<file path="config.mk">
export PLATFORM = ihp-sg13g2
export DESIGN_NAME = csr_unit_flat
export DESIGN_NICKNAME = d
export VERILOG_FILES = /design/src/rtl/csr_pkg.sv /design/src/rtl/csr_if.sv /design/src/rtl/csr_trap_ctrl.sv /design/src/rtl/csr_unit.sv /design/src/flat_wrapper.sv
export SDC_FILE = /design/constraint.sdc
export NUM_CORES = 1
export LEC_CHECK = 0
export BUFFER_PORTS_ARGS = -buffer_cell sg13g2_buf_2
export CAP_MARGIN = 15
export CORE_MARGIN = 20
export CORE_UTILIZATION = 50
export DETAILED_ROUTE_END_ITERATION = 10
export PLACE_DENSITY = 0.72
export SYNTH_ARGS = -nofsm -noshare
export SYNTH_HDL_FRONTEND = slang
export SYNTH_SLANG_ARGS = --single-unit
</file>
<file path="constraint.sdc">
create_clock -name clk -period 1.9 [get_ports clk]
set_input_delay 0.38 -clock clk [delete_from_list [all_inputs] [get_ports clk]]
set_output_delay 0.38 -clock clk [all_outputs]
set_load 0.01 [all_outputs]
</file>
<file path="src/rtl/csr_pkg.sv">
// ==== csr_pkg : shared CSR addresses, cause codes, bit indices and enums  (rev 1.0) ====
`default_nettype none

package csr_pkg;

    localparam logic [11:0] CSR_MSTATUS = 12'h300;
    localparam logic [11:0] CSR_MIE     = 12'h304;
    localparam logic [11:0] CSR_MTVEC   = 12'h305;
    localparam logic [11:0] CSR_MEPC    = 12'h341;
    localparam logic [11:0] CSR_MCAUSE  = 12'h342;
    localparam logic [11:0] CSR_MIP     = 12'h344;

    localparam logic [31:0] MCAUSE_EXT = 32'h8000_000B;
    localparam logic [31:0] MCAUSE_TMR = 32'h8000_0007;

    localparam int MSTATUS_MIE  = 3;
    localparam int MSTATUS_MPIE = 7;
    localparam int MIE_MTIE     = 7;
    localparam int MIE_MEIE     = 11;
    localparam int MIP_MTIP     = 7;
    localparam int MIP_MEIP     = 11;

    localparam logic [1:0] MTVEC_VECTORED = 2'b01;

    typedef enum logic [1:0] {
        CSR_RW   = 2'b00,
        CSR_RS   = 2'b01,
        CSR_RC   = 2'b10,
        CSR_RSVD = 2'b11
    } csr_op_e;

    typedef enum logic {
        ST_RUN      = 1'b0,
        ST_REDIRECT = 1'b1
    } ctrl_state_e;

    // Reserved ops fall through to RW here; the caller blocks them at the write enable.
    function automatic logic [31:0] csr_apply(input csr_op_e op, input logic [31:0] old_v,
                                              input logic [31:0] wd);
        case (op)
            CSR_RS:  return old_v | wd;
            CSR_RC:  return old_v & ~wd;
            default: return wd;
        endcase
    endfunction

endpackage

`default_nettype wire

</file>
<file path="src/rtl/csr_if.sv">
// ==== csr_if : MW-stage CSR/trap bus between pipeline (master) and csr_unit (slave)  (rev 1.0) ====
`default_nettype none

interface csr_if;
    import csr_pkg::*;

    logic [31:0] Addr;
    logic [31:0] csr_wdata;
    logic [31:0] pc_mw;
    logic        valid_mw;
    logic        csr_wr;
    logic        csr_rd;
    csr_op_e     csr_op;
    logic        is_mret;
    logic        ext_irq;
    logic        timer_irq;
    logic        Stall_MW;
    logic [31:0] csr_rdata;
    logic        epc_taken;
    logic [31:0] epc_pc;

    modport master (
        output Addr, csr_wdata, pc_mw, valid_mw, csr_wr, csr_rd, csr_op,
               is_mret, ext_irq, timer_irq, Stall_MW,
        input  csr_rdata, epc_taken, epc_pc
    );

    modport slave (
        input  Addr, csr_wdata, pc_mw, valid_mw, csr_wr, csr_rd, csr_op,
               is_mret, ext_irq, timer_irq, Stall_MW,
        output csr_rdata, epc_taken, epc_pc
    );
endinterface

`default_nettype wire

</file>
<file path="src/rtl/csr_trap_ctrl.sv">
// ==== csr_trap_ctrl : RUN/REDIRECT controller, interrupt priority and redirect registers  (rev 1.0) ====
`default_nettype none

module csr_trap_ctrl
    import csr_pkg::*;
(
    input  wire logic        clk,
    input  wire logic        rst,
    input  wire logic        mstatus_mie_i,
    input  wire logic        ext_pend_i,
    input  wire logic        tmr_pend_i,
    input  wire logic        valid_i,
    input  wire logic        stall_i,
    input  wire logic        is_mret_i,
    input  wire logic [31:0] mtvec_i,
    input  wire logic [31:0] mepc_i,
    output logic             trap_o,
    output logic             mret_o,
    output logic             run_o,
    output logic [31:0]      cause_o,
    output logic             epc_taken_o,
    output logic [31:0]      epc_pc_o
);

    ctrl_state_e state_q;
    logic        epc_taken_q;
    logic [31:0] epc_pc_q;
    logic [31:0] w_base;
    logic [31:0] w_target;

    assign run_o   = (state_q == ST_RUN);
    assign trap_o  = run_o & mstatus_mie_i & (ext_pend_i | tmr_pend_i) & valid_i & ~stall_i;
    assign mret_o  = run_o & is_mret_i & valid_i & ~stall_i & ~trap_o;
    assign cause_o = ext_pend_i ? MCAUSE_EXT : MCAUSE_TMR;

    // Vectored offset is 4*cause[30:0], truncated to the 32-bit address space.
    assign w_base   = {mtvec_i[31:2], 2'b00};
    assign w_target = (mtvec_i[1:0] == MTVEC_VECTORED) ? (w_base + {cause_o[29:0], 2'b00}) : w_base;

    always_ff @(posedge clk or negedge rst) begin
        if (!rst) begin
            state_q     <= ST_RUN;
            epc_taken_q <= 1'b0;
            epc_pc_q    <= 32'h0;
        end else if (!stall_i) begin
            case (state_q)
                ST_RUN: begin
                    if (trap_o) begin
                        state_q     <= ST_REDIRECT;
                        epc_taken_q <= 1'b1;
                        epc_pc_q    <= w_target;
                    end else if (mret_o) begin
                        state_q     <= ST_REDIRECT;
                        epc_taken_q <= 1'b1;
                        epc_pc_q    <= mepc_i;
                    end
                end
                ST_REDIRECT: begin
                    state_q     <= ST_RUN;
                    epc_taken_q <= 1'b0;
                end
                default: begin
                    state_q     <= ST_RUN;
                    epc_taken_q <= 1'b0;
                end
            endcase
        end
    end

    assign epc_taken_o = epc_taken_q;
    assign epc_pc_o    = epc_pc_q;

endmodule

`default_nettype wire

</file>
<file path="src/rtl/csr_unit.sv">
// ==== csr_unit : machine-mode CSR file with interrupt trap entry and MRET  (rev 1.0) ====
`default_nettype none

module csr_unit
    import csr_pkg::*;
#(
    parameter logic [31:0] MTVEC_RST = 32'h0000_0000
) (
    input  wire logic clk,
    input  wire logic rst,
    csr_if.slave      bus
);

    logic        mstatus_mie_q, mstatus_mpie_q;
    logic        mip_mtip_q, mip_meip_q;
    logic [31:0] mie_q, mtvec_q, mcause_q;
    logic [29:0] mepc_q;

    logic [11:0] w_addr;
    logic [31:0] w_old, w_wval, w_cause;
    logic        w_wr_en, w_trap, w_mret, w_run;
    logic        w_unused;

    assign w_addr   = bus.Addr[11:0];
    assign w_unused = ^{bus.Addr[31:12], bus.pc_mw[1:0]};

    always_comb begin
        w_old = 32'h0;
        case (w_addr)
            CSR_MSTATUS: begin
                w_old[MSTATUS_MIE]  = mstatus_mie_q;
                w_old[MSTATUS_MPIE] = mstatus_mpie_q;
            end
            CSR_MIE:     w_old = mie_q;
            CSR_MIP: begin
                w_old[MIP_MTIP] = mip_mtip_q;
                w_old[MIP_MEIP] = mip_meip_q;
            end
            CSR_MTVEC:   w_old = mtvec_q;
            CSR_MEPC:    w_old = {mepc_q, 2'b00};
            CSR_MCAUSE:  w_old = mcause_q;
            default:     w_old = 32'h0;
        endcase
    end

    assign bus.csr_rdata = bus.csr_rd ? w_old : 32'h0;
    assign w_wval        = csr_apply(bus.csr_op, w_old, bus.csr_wdata);
    assign w_wr_en       = bus.csr_wr & bus.valid_mw & ~bus.Stall_MW & w_run & ~w_trap
                         & (bus.csr_op != CSR_RSVD);

    // Interrupt lines are sampled every cycle, even while MW is stalled.
    always_ff @(posedge clk or negedge rst) begin
        if (!rst) begin
            mip_mtip_q <= 1'b0;
            mip_meip_q <= 1'b0;
        end else begin
            mip_mtip_q <= bus.timer_irq;
            mip_meip_q <= bus.ext_irq;
        end
    end

    always_ff @(posedge clk or negedge rst) begin
        if (!rst) begin
            mstatus_mie_q  <= 1'b0;
            mstatus_mpie_q <= 1'b0;
            mie_q          <= 32'h0;
            mtvec_q        <= MTVEC_RST;
            mepc_q         <= 30'h0;
            mcause_q       <= 32'h0;
        end else if (w_trap) begin
            mepc_q         <= bus.pc_mw[31:2];
            mcause_q       <= w_cause;
            mstatus_mpie_q <= mstatus_mie_q;
            mstatus_mie_q  <= 1'b0;
        end else if (w_mret) begin
            mstatus_mie_q  <= mstatus_mpie_q;
            mstatus_mpie_q <= 1'b1;
        end else if (w_wr_en) begin
            case (w_addr)
                CSR_MSTATUS: begin
                    mstatus_mie_q  <= w_wval[MSTATUS_MIE];
                    mstatus_mpie_q <= w_wval[MSTATUS_MPIE];
                end
                CSR_MIE:    mie_q    <= w_wval;
                CSR_MTVEC:  mtvec_q  <= w_wval;
                CSR_MEPC:   mepc_q   <= w_wval[31:2];
                CSR_MCAUSE: mcause_q <= w_wval;
                default: ;
            endcase
        end
    end

    csr_trap_ctrl u_trap_ctrl (
        .clk           (clk),
        .rst           (rst),
        .mstatus_mie_i (mstatus_mie_q),
        .ext_pend_i    (mip_meip_q & mie_q[MIE_MEIE]),
        .tmr_pend_i    (mip_mtip_q & mie_q[MIE_MTIE]),
        .valid_i       (bus.valid_mw),
        .stall_i       (bus.Stall_MW),
        .is_mret_i     (bus.is_mret),
        .mtvec_i       (mtvec_q),
        .mepc_i        ({mepc_q, 2'b00}),
        .trap_o        (w_trap),
        .mret_o        (w_mret),
        .run_o         (w_run),
        .cause_o       (w_cause),
        .epc_taken_o   (bus.epc_taken),
        .epc_pc_o      (bus.epc_pc)
    );

endmodule

`default_nettype wire

</file>
<file path="src/flat_wrapper.sv">
// flat-port wrapper written by rule: the top's interface ports become plain ports
module csr_unit_flat import csr_pkg::*;
#(
    parameter logic [31:0] MTVEC_RST = 32'h0000_0000
)
  (clk, rst, bus_Addr, bus_csr_wdata, bus_pc_mw, bus_valid_mw, bus_csr_wr, bus_csr_rd, bus_csr_op, bus_is_mret, bus_ext_irq, bus_timer_irq, bus_Stall_MW, bus_csr_rdata, bus_epc_taken, bus_epc_pc);
  csr_if bus_i ();
  input  wire logic clk;
  input  wire logic rst;
  input wire logic [$bits(bus_i.Addr)-1:0] bus_Addr;
  input wire logic [$bits(bus_i.csr_wdata)-1:0] bus_csr_wdata;
  input wire logic [$bits(bus_i.pc_mw)-1:0] bus_pc_mw;
  input wire logic [$bits(bus_i.valid_mw)-1:0] bus_valid_mw;
  input wire logic [$bits(bus_i.csr_wr)-1:0] bus_csr_wr;
  input wire logic [$bits(bus_i.csr_rd)-1:0] bus_csr_rd;
  input wire logic [$bits(bus_i.csr_op)-1:0] bus_csr_op;
  input wire logic [$bits(bus_i.is_mret)-1:0] bus_is_mret;
  input wire logic [$bits(bus_i.ext_irq)-1:0] bus_ext_irq;
  input wire logic [$bits(bus_i.timer_irq)-1:0] bus_timer_irq;
  input wire logic [$bits(bus_i.Stall_MW)-1:0] bus_Stall_MW;
  output wire logic [$bits(bus_i.csr_rdata)-1:0] bus_csr_rdata;
  output wire logic [$bits(bus_i.epc_taken)-1:0] bus_epc_taken;
  output wire logic [$bits(bus_i.epc_pc)-1:0] bus_epc_pc;
  assign bus_i.Addr = bus_Addr;
  assign bus_i.csr_wdata = bus_csr_wdata;
  assign bus_i.pc_mw = bus_pc_mw;
  assign bus_i.valid_mw = bus_valid_mw;
  assign bus_i.csr_wr = bus_csr_wr;
  assign bus_i.csr_rd = bus_csr_rd;
  assign bus_i.csr_op = bus_csr_op;
  assign bus_i.is_mret = bus_is_mret;
  assign bus_i.ext_irq = bus_ext_irq;
  assign bus_i.timer_irq = bus_timer_irq;
  assign bus_i.Stall_MW = bus_Stall_MW;
  assign bus_csr_rdata = bus_i.csr_rdata;
  assign bus_epc_taken = bus_i.epc_taken;
  assign bus_epc_pc = bus_i.epc_pc;
  csr_unit #(.MTVEC_RST(MTVEC_RST)) u_core (.clk(clk), .rst(rst), .bus(bus_i));
endmodule
</file>
==> flow_summary.yaml, run 1 <==
outcome:
  status: "complete, but fails checks"
  violations: "fanout limit"
clocking:
  numCtsBuffers: 49
  cts_tree: "done"
  cts_buffer_depth: 3
  cts_htree_levels: 5
  postCtsHoldBufs: 0
  clk_latency_ns: 0.38
  cts_root_buffer: "buf_8"
  cts_sinks: 162
  clk_pin_slew_worst_paths_ns: 0.03
global_route:
  antenna_found_initial: 0
  grt_max_degree: 17
  globalRouteOverflowTotal: 0
  grt_util_all_layers: 0.1227
  grt_pass1_vias: 11060
  grt_pass1_wl_mm: 78.97
timing:
  rsz0062_at_grt: "yes"
  min_period_ns: 1.825
  finalSetupViolCount: 0
  clock_skew_ns: 0.01140
  max_freq_ghz: 0.5478
  drv_fanout: 1
  post-route-period-util: 0.9608
  worstMarginPinSlew_ns: 0.4967
  timing_max_transition_violations_final: 0
  hold_viol: 0
  slew_headroom: 0.8019
setup_path:
  worstSetupPathType: "input port to output pin"
  worstPathMaxFanout: 7
  required_ns: 1.52
  end_kind: "output pin"
  cp.arrival_ns: 1.45
  cp-start-kind: "input port"
min_path:
  hp-class: "input port to flop"
layout:
  final-seq-area_um2: 7936
  layout-drive-gt1-share: 0.1753
  syn2layout_area_growth_pct: 21.53
  utilization: 0.6221
  antenna_cells: 0
  nNetsFinal: 1790
  layoutNonFillerInstCount: 1683
  multi_input_area_um2: 9961
  fillers: 2025
detailed_routing:
  postRouteAntennaNets: 0
  wl_per_cell_um: 31.26
  vias_per_cell: 6.641
  dr.pass1.iters: 5
  drcViolationCount: 0
  wl_metal2_mm: 25.05
  vias: 11180
  routed_wl_mm: 52.61
  wl_metal4_mm: 3.544
  drt_iter0_markers: 829
  route.metal3.wl_mm: 23.94
floorplanning:
  start_util: 0.5119
  die_h_um: 236.8
  ioPinCount: 172
  dieArea_um2: 56100
  core_um2: 37850
  tap_cells: 0
  std_cell_rows: 51
  die_w_um: 236.8
placed_design:
  dp.cells: 1626
  gp_congestion: 0.5337
  dpl.hpwl_mm: 41.64
  port_buffers: 147
logic_synthesis:
  syn_inst: 1342
  ys.flop_type: "dfrbpq_1"
  netlist_area_um2: 19370
  yosys_warnings: 1
  postSynthAreaPerCell_um2: 14.44
  synth_cell_type_count: 35
  ys_seq_elements: 162
  synth_seq_area_share: 0.4097
run:
  maxCapViolCount: 0
power_and_ir_drop:
  ir_drop_v: 0.009246
  p_per_area_nw_per_um2: 374.0
  leakage_nw: 1040
  totalPowerFinal_mw: 8.806
[layout make-up]
cell class / count / share of cell area
Clock buffer: 49 / 0.06388
Tie cell: 2 / 0.0006165
Sequential cell: 162 / 0.3371
Multi-Input combinational cell: 1001 / 0.4231
Inverter: 42 / 0.009709
Clock inverter: 2 / 0.0004624
Timing Repair Buffer: 425 / 0.1652
[state kept, by name, indices dropped and copies added (netlist names)]
name                            cells
u_core.u_trap_ctrl.state_q          1
u_core.mip_meip_q                   1
u_core.mie_q                       32
u_core.mtvec_q                     32
u_core.mepc_q                      30
u_core.mstatus_mpie_q               1
u_core.mcause_q                    32
u_core.u_trap_ctrl.epc_pc_o        30
u_core.mip_mtip_q                   1
u_core.u_trap_ctrl.epc_taken_o      1
u_core.mstatus_mie_q                1
[where the power goes]
part           total [mW]  switching (mW)  internal [mW]
sequential           4.62         0.00872           4.61
clock                3.68            1.18           2.50
combinational       0.507           0.309          0.198
total                8.81            1.50           7.31
[placed cells by master (no fill, tap or decap), drive strengths merged]
master,n
buf,474
o21ai,186
dfrbpq,162
nand2,141
nor2,91
nand3,80
a21oi,72
and2,45
inv,44
nor2b,44
nand3b,40
mux2,40
nand4,39
nor3,34
and3,32
a22oi,29
or2,22
a221oi,20
or3,18
a21o,16
xor2,14
xnor2,14
nand2b,9
and4,6
nor4,6
or4,3
tielo,2
[worst paths after layout]
path	start	endpoint	slack, ns	depth (start not counted)
setup / recovery	bus_Addr[3]	bus_csr_rdata[2]	0.07	9
hold reg to reg	u_core.mie_q[24]	u_core.mie_q[24]	0.28	2
hold / removal	bus_ext_irq	u_core.mip_meip_q	0.09	1
setup reg to reg	u_core.mtvec_q[3]	u_core.u_trap_ctrl.epc_pc_o[17]	0.23	8
max in group asynchronous	rst	u_core.u_trap_ctrl.epc_pc_o[14]	1.05	3
min in group asynchronous	rst	u_core.mtvec_q[30]	0.41	2
[worst max-delay path: stages]
cell,delay [ns]
buf_2,0.06
nor4_2,0.13
buf_2,0.13
buf_4,0.13
nand2_2,0.14
nor3_1,0.20
nor3_1,0.09
nor2_1,0.07
buf_2,0.10
[what timing repair did]
item / CTS / global route
endpoints found under the setup margin: 19 / 28
pin swaps: 1 / 5
resized for setup: 1 / 24
setup buffers: 1 / 5
[stage by stage]
stage / hold slack (ns) / setup TNS (ns) / area [um^2] / setup WS [ns]
2_1_floorplan: 0.2610 / 0 / 19380 / 0.2135
3_3_place_gp: 0.2702 / -0.1005 / 21870 / -0.01813
3_5_place_dp: 0.2744 / -0.7303 / 21870 / -0.08145
4_1_cts: 0.08402 / 0 / 23400 / 0.002661
5_1_grt: 0.05176 / -0.02832 / 23550 / -0.01644
6_report: 0.09422 / 0 / 23550 / 0.07455
[cell families after synthesis]
group	count (synthesis)	share of synthesized area
AO/OA/AOI/OAI	323	0.1625
XOR/XNOR	28	0.02098
buffers and inverters	178	0.07773
flip-flops	162	0.4097
multiplexers	40	0.03746
other	1	0.0003746
AND/OR/NAND/NOR	610	0.2913
[synth_stat cells, types with 3 or more instances]
master | number | share of area
and4_1 | 6 | 0.0045
nand4_1 | 39 | 0.022
nor2_2 | 3 | 0.0017
or4_1 | 3 | 0.0022
nor3_1 | 31 | 0.015
buf_8 | 8 | 0.0097
xnor2_1 | 14 | 0.010
and3_1 | 32 | 0.021
buf_4 | 13 | 0.0097
nor3_2 | 3 | 0.0025
xor2_1 | 14 | 0.010
dfrbpq_1 | 162 | 0.41
a221oi_1 | 20 | 0.015
a21o_1 | 16 | 0.010
a22oi_1 | 29 | 0.016
o21ai_1 | 186 | 0.087
or2_1 | 22 | 0.010
buf_1 | 79 | 0.030
mux2_1 | 40 | 0.037
or3_1 | 18 | 0.012
buf_2 | 36 | 0.017
nor2b_1 | 43 | 0.020
nand2_1 | 140 | 0.052
nor4_2 | 3 | 0.0034
a21oi_1 | 72 | 0.034
nand3b_1 | 40 | 0.026
nand2b_1 | 9 | 0.0042
nand3_1 | 80 | 0.037
nor4_1 | 3 | 0.0017
and2_1 | 45 | 0.021
nor2_1 | 88 | 0.033
inv_1 | 42 | 0.012
[layer usage]
metal,vias to the layer above,track usage,part of all wire
Metal1,5489,-,-
Metal2,5127,0.2920,0.48
Metal3,548,0.2028,0.46
Metal4,13,0.005244,0.067
Metal5,-,0,0.0015
Power figures use the tool's default switching activity.
==> run 2: changes to the inputs <==
--- a/config.mk
+++ b/config.mk
@@ -10,7 +10,9 @@
 export CORE_MARGIN = 20
 export CORE_UTILIZATION = 50
 export DETAILED_ROUTE_END_ITERATION = 10
+export GPL_ROUTABILITY_DRIVEN = 0
 export PLACE_DENSITY = 0.72
+export REMOVE_ABC_BUFFERS = 1
 export SYNTH_ARGS = -nofsm -noshare
 export SYNTH_HDL_FRONTEND = slang
 export SYNTH_SLANG_ARGS = --single-unit
==> constraint.sdc (replaced) <==
create_clock -name clk -period 1.9 [get_ports clk]
set_input_delay 0.38 -clock clk [delete_from_list [all_inputs] [get_ports clk]]
set_output_delay 0.38 -clock clk [all_outputs]
set_load 0.005 [all_outputs]
==> flow_summary.yaml, run 2 (synthesis results as in run 1) <==
outcome:
  status: "complete, but fails checks"
  violations: "fanout limit"
layout:
  nNetsFinal: 1774
  biggestRegsByFlops: "u_core.mcause_q x32, u_core.mie_q x32, u_core.mtvec_q x32"
  layout-drive-gt1-share: 0.1842
  layout_common_cells: "o21ai_1 (186), buf_2 (186), buf_1 (186)"
  syn2layout_area_growth_pct: 21.01
  antenna_cells: 0
  design_area_um2: 23440
placed_design:
  placed_cell_area_um2: 21640
  place_ws_ns: -0.1129
  port_buffers: 147
  dpl.hpwl_mm: 40.67
setup_path:
  r2r_slack_ns: 0.23
  worstSetupPathType: "input port to output pin"
  cp.arrival_ns: 1.49
  worstPathMaxFanout: 7
  required_ns: 1.52
  cp-start-kind: "input port"
  end_kind: "output pin"
detailed_routing:
  dr.pass1.iters: 5
  vias: 11110
  vias_per_cell: 6.662
  wl_per_cell_um: 31.30
  drcViolationCount: 0
  wl_metal2_mm: 25.62
  postRouteAntennaNets: 0
  routed_wl_mm: 52.18
  route.metal3.wl_mm: 23.19
  wl_metal4_mm: 3.265
  drt_iter0_markers: 822
power_and_ir_drop:
  ir_drop_v: 0.01257
  totalPowerFinal_mw: 8.792
  p_per_area_nw_per_um2: 375.0
  leakage_nw: 1048
floorplanning:
  die_h_um: 236.8
  core_um2: 37850
  dieArea_um2: 56100
  std_cell_rows: 51
  tap_cells: 0
  die_w_um: 236.8
  ioPinCount: 172
  start_util: 0.5119
clocking:
  clk_pin_slew_worst_paths_ns: 0.03
  numCtsBuffers: 49
  cts_tree: "done"
  cts_buffer_depth: 3
  cts_sinks: 162
  cts_htree_levels: 5
  clk_latency_ns: 0.37
  cts_root_buffer: "buf_8"
timing:
  hold_viol: 0
  worstMarginPinSlew_ns: 0.4865
  rsz0062_at_grt: "yes"
  finalSetupViolCount: 0
  clock_skew_ns: 0.007144
  post-route-period-util: 0.9824
  timing.setup.tns_ns: 0
  max_freq_ghz: 0.5358
  drv_fanout: 1
  timing_max_transition_violations_final: 0
  worst_slack_ns: 0.03346
  hold-worst-slack_ns: 0.09740
  min_period_ns: 1.867
  slew_headroom: 0.8060
global_route:
  grt_pass1_vias: 10800
  grt_max_degree: 17
  grt_pass1_wl_mm: 77.83
  globalRouteOverflowTotal: 0
  antenna_found_initial: 0
  grt_util_all_layers: 0.1215
run:
  maxCapViolCount: 0
min_path:
  hp-class: "input port to flop"
## run 2: worst max-delay path: stages
cell	delay, ns
buf_8	0.06
nor4_2	0.12
buf_2	0.14
and3_2	0.17
buf_8	0.10
and2_2	0.12
a22oi_1	0.11
nor2_1	0.16
buf_2	0.13
## run 2: final timing paths
check,startpoint,cells past startpoint,end
max reg2reg,u_core.mtvec_q[3],8,u_core.u_trap_ctrl.epc_pc_o[16]
min in group asynchronous,rst,1,u_core.mepc_q[16]
max,bus_Addr[7],9,bus_csr_rdata[9]
min reg2reg,u_core.mie_q[24],2,u_core.mie_q[24]
max in group asynchronous,rst,4,u_core.mepc_q[29]
min,bus_timer_irq,1,u_core.mip_mtip_q
## run 2: cell type report
cell class,instances,area (um^2)
Multi-Input combinational cell,1001,9981
Sequential cell,162,7936
Clock inverter,2,10.89
Clock buffer,49,1504
Tie cell,2,14.52
Fill cell,2013,14400
Timing Repair Buffer,409,3769
Inverter,42,228.6
## run 2: where the power goes
| part | total [mW] | internal, mW | switching (mW) |
|---|---|---|---|
| registers | 4.62 | 4.61 | 0.00806 |
| clock network | 3.68 | 2.50 | 1.18 |
| logic | 0.494 | 0.192 | 0.302 |
| total | 8.79 | 7.30 | 1.49 |
## run 2: layer usage
metal	vias to the layer above	share of wire	GRT usage
Metal1	5456	-	-
Metal4	11	0.063	0.002191
Metal3	518	0.44	0.1973
Metal2	5121	0.49	0.2966
Metal5	-	0.0019	0.0001874
## run 2: what timing repair did
| item | CTS | global route |
|---|---|---|
| hold buffers | 0 | 0 |
| pin swaps | 1 | 17 |
| setup endpoints to repair | 12 | 29 |
| setup buffers | 3 | 11 |
| resized for setup | 1 | 40 |
## run 2: stage by stage
stage,util,cells
after floorplan,-,1207
after global placement,0.5717,1602
after detailed placement,0.5717,1602
after CTS,0.6128,1656
after global routing,0.6194,1667
final,0.6194,1667
==> run 3: changes to the inputs <==
--- a/config.mk
+++ b/config.mk
@@ -12,7 +12,6 @@
 export DETAILED_ROUTE_END_ITERATION = 10
 export GPL_ROUTABILITY_DRIVEN = 0
 export PLACE_DENSITY = 0.72
-export REMOVE_ABC_BUFFERS = 1
 export SYNTH_ARGS = -nofsm -noshare
 export SYNTH_HDL_FRONTEND = slang
 export SYNTH_SLANG_ARGS = --single-unit
==> flow_summary.yaml, run 3 (synthesis results as in run 1) <==
outcome:
  status: "complete, but fails checks"
  violations: "fanout limit"
setup_path:
  critPathMaxStageDelay_ns: 0.19
  worstSetupPathType: "input port to output pin"
  worst_path_most_repeated_cell: "buf_2"
  critPathSlowestCell: "and3_2"
  cp.arrival_ns: 1.47
  worstPathMaxFanout: 8
  required_ns: 1.52
  cp-start-kind: "input port"
  worstPathCellList: "buf_2, nor4_2, buf_2, and3_2, buf_8, and2_1, a22oi_1, nor2_1, buf_2"
  end_kind: "output pin"
placed_design:
  place_ws_ns: -0.06649
  port_buffers: 147
  dpl.hpwl_mm: 41.22
  dp.cells: 1612
clocking:
  numCtsBuffers: 49
  cts_root_buffer: "buf_8"
  postCtsHoldBufs: 0
  cts_htree_levels: 5
  cts_buffer_depth: 3
  cts_sinks: 162
  cts_tree: "done"
  clk_latency_ns: 0.37
  clk_pin_slew_worst_paths_ns: 0.03
floorplanning:
  ioPinCount: 172
  die_h_um: 236.8
  tap_cells: 0
  die_w_um: 236.8
  dieArea_um2: 56100
  std_cell_rows: 51
  core_um2: 37850
  start_util: 0.5119
layout:
  syn2layout_area_growth_pct: 20.73
  nNetsFinal: 1777
  biggestRegsByFlops: "u_core.mcause_q x32, u_core.mie_q x32, u_core.mtvec_q x32"
  layout_common_cells: "buf_2 (190), buf_1 (188), o21ai_1 (186)"
  antenna_cells: 0
  fillers: 2000
  layout-drive-gt1-share: 0.1778
  final_common_cell: "buf_2"
  layoutNonFillerInstCount: 1670
detailed_routing:
  dr.pass1.iters: 4
  drt_iter0_markers: 677
  vias: 11040
  wl_per_cell_um: 30.78
  drcViolationCount: 0
  vias_per_cell: 6.611
  postRouteAntennaNets: 0
  routed_wl_mm: 51.40
global_route:
  antenna_found_initial: 0
  grt_pass1_vias: 11040
  globalRouteOverflowTotal: 0
  grt_pass1_wl_mm: 77.23
  grt_max_degree: 17
  grt_util_all_layers: 0.1202
min_path:
  hp-class: "input port to flop"
timing:
  timing_max_transition_violations_final: 0
  max_freq_ghz: 0.5395
  timing.setup.tns_ns: 0
  hold_viol: 0
  clock_skew_ns: 0.006922
  rsz0062_at_grt: "yes"
  hold-worst-slack_ns: 0.09504
  drv_fanout: 1
  post-route-period-util: 0.9756
  finalSetupViolCount: 0
  worst_slack_ns: 0.04637
  slew_headroom: 0.8057
  worstMarginPinSlew_ns: 0.4872
  min_period_ns: 1.854
power_and_ir_drop:
  p_per_area_nw_per_um2: 374.5
  leakage_nw: 1054
  ir_drop_v: 0.01022
run:
  maxCapViolCount: 0
## run 3: layer usage
| layer | wire length (um) | share of wire | global-route usage | vias up |
|---|---|---|---|---|
| Metal1 | - | - | - | 5450 |
| Metal2 | 24790 | 0.48 | 0.2812 | 5142 |
| Metal3 | 23940 | 0.47 | 0.2034 | 435 |
| Metal4 | 2542 | 0.049 | 0.004305 | 14 |
| Metal5 | 128 | 0.0025 | 0 | - |
## run 3: power breakdown
| part | internal [mW] | total (mW) | switching [mW] |
|---|---|---|---|
| Combinational | 0.187 | 0.487 | 0.300 |
| Clock | 2.50 | 3.65 | 1.15 |
| Sequential | 4.61 | 4.62 | 0.00950 |
| Total | 7.30 | 8.76 | 1.46 |
## run 3: path summary, 6_finish.rpt
path                                   from                              end  slack (ns)  depth (start not counted)
max                             bus_Addr[3]                 bus_csr_rdata[9]        0.05                          9
min                           bus_timer_irq                u_core.mip_mtip_q         0.1                          1
max reg2reg                u_core.mie_q[11]  u_core.u_trap_ctrl.epc_pc_o[17]        0.26                          8
min reg2reg                u_core.mie_q[14]                 u_core.mie_q[14]        0.28                          2
max in group asynchronous               rst                  u_core.mie_q[7]        0.99                          3
min in group asynchronous               rst                 u_core.mie_q[30]        0.31                          1
## run 3: final cells by class
class | count | area (um^2) | share of cell area
sequential | 162 | 7936 | 0.3393
clock inverter | 2 | 10.89 | 0.0004654
clock buffer | 49 | 1504 | 0.06430
timing repair buffer | 412 | 3736 | 0.1597
tie | 2 | 14.52 | 0.0006205
multi-input combinational | 1001 | 9961 | 0.4258
inverter | 42 | 228.6 | 0.009774
## run 3: worst max-delay path: cells and delay by family
family          cells  cell delay (ns)
compound gates      1             0.12
simple gates        4             0.57
buf+inv             4             0.40
## run 3: per-stage QoR
step	cell area, um^2	power [mW]	utilization
2_1_floorplan	19380	4.876	-
5_1_grt	23390	8.933	0.6181
3_5_place_dp	21710	5.128	0.5736
3_3_place_gp	21710	5.120	0.5736
4_1_cts	23240	8.745	0.6141
6_report	23390	8.760	0.6181
## run 3: timing repair
item | in CTS | in global routing
hold endpoints to repair | 0 | 0
resized for setup | 2 | 25
pin swaps | 1 | 2
setup endpoints to repair | 19 | 29
setup buffers | 1 | 6
cloned | 0 | 0
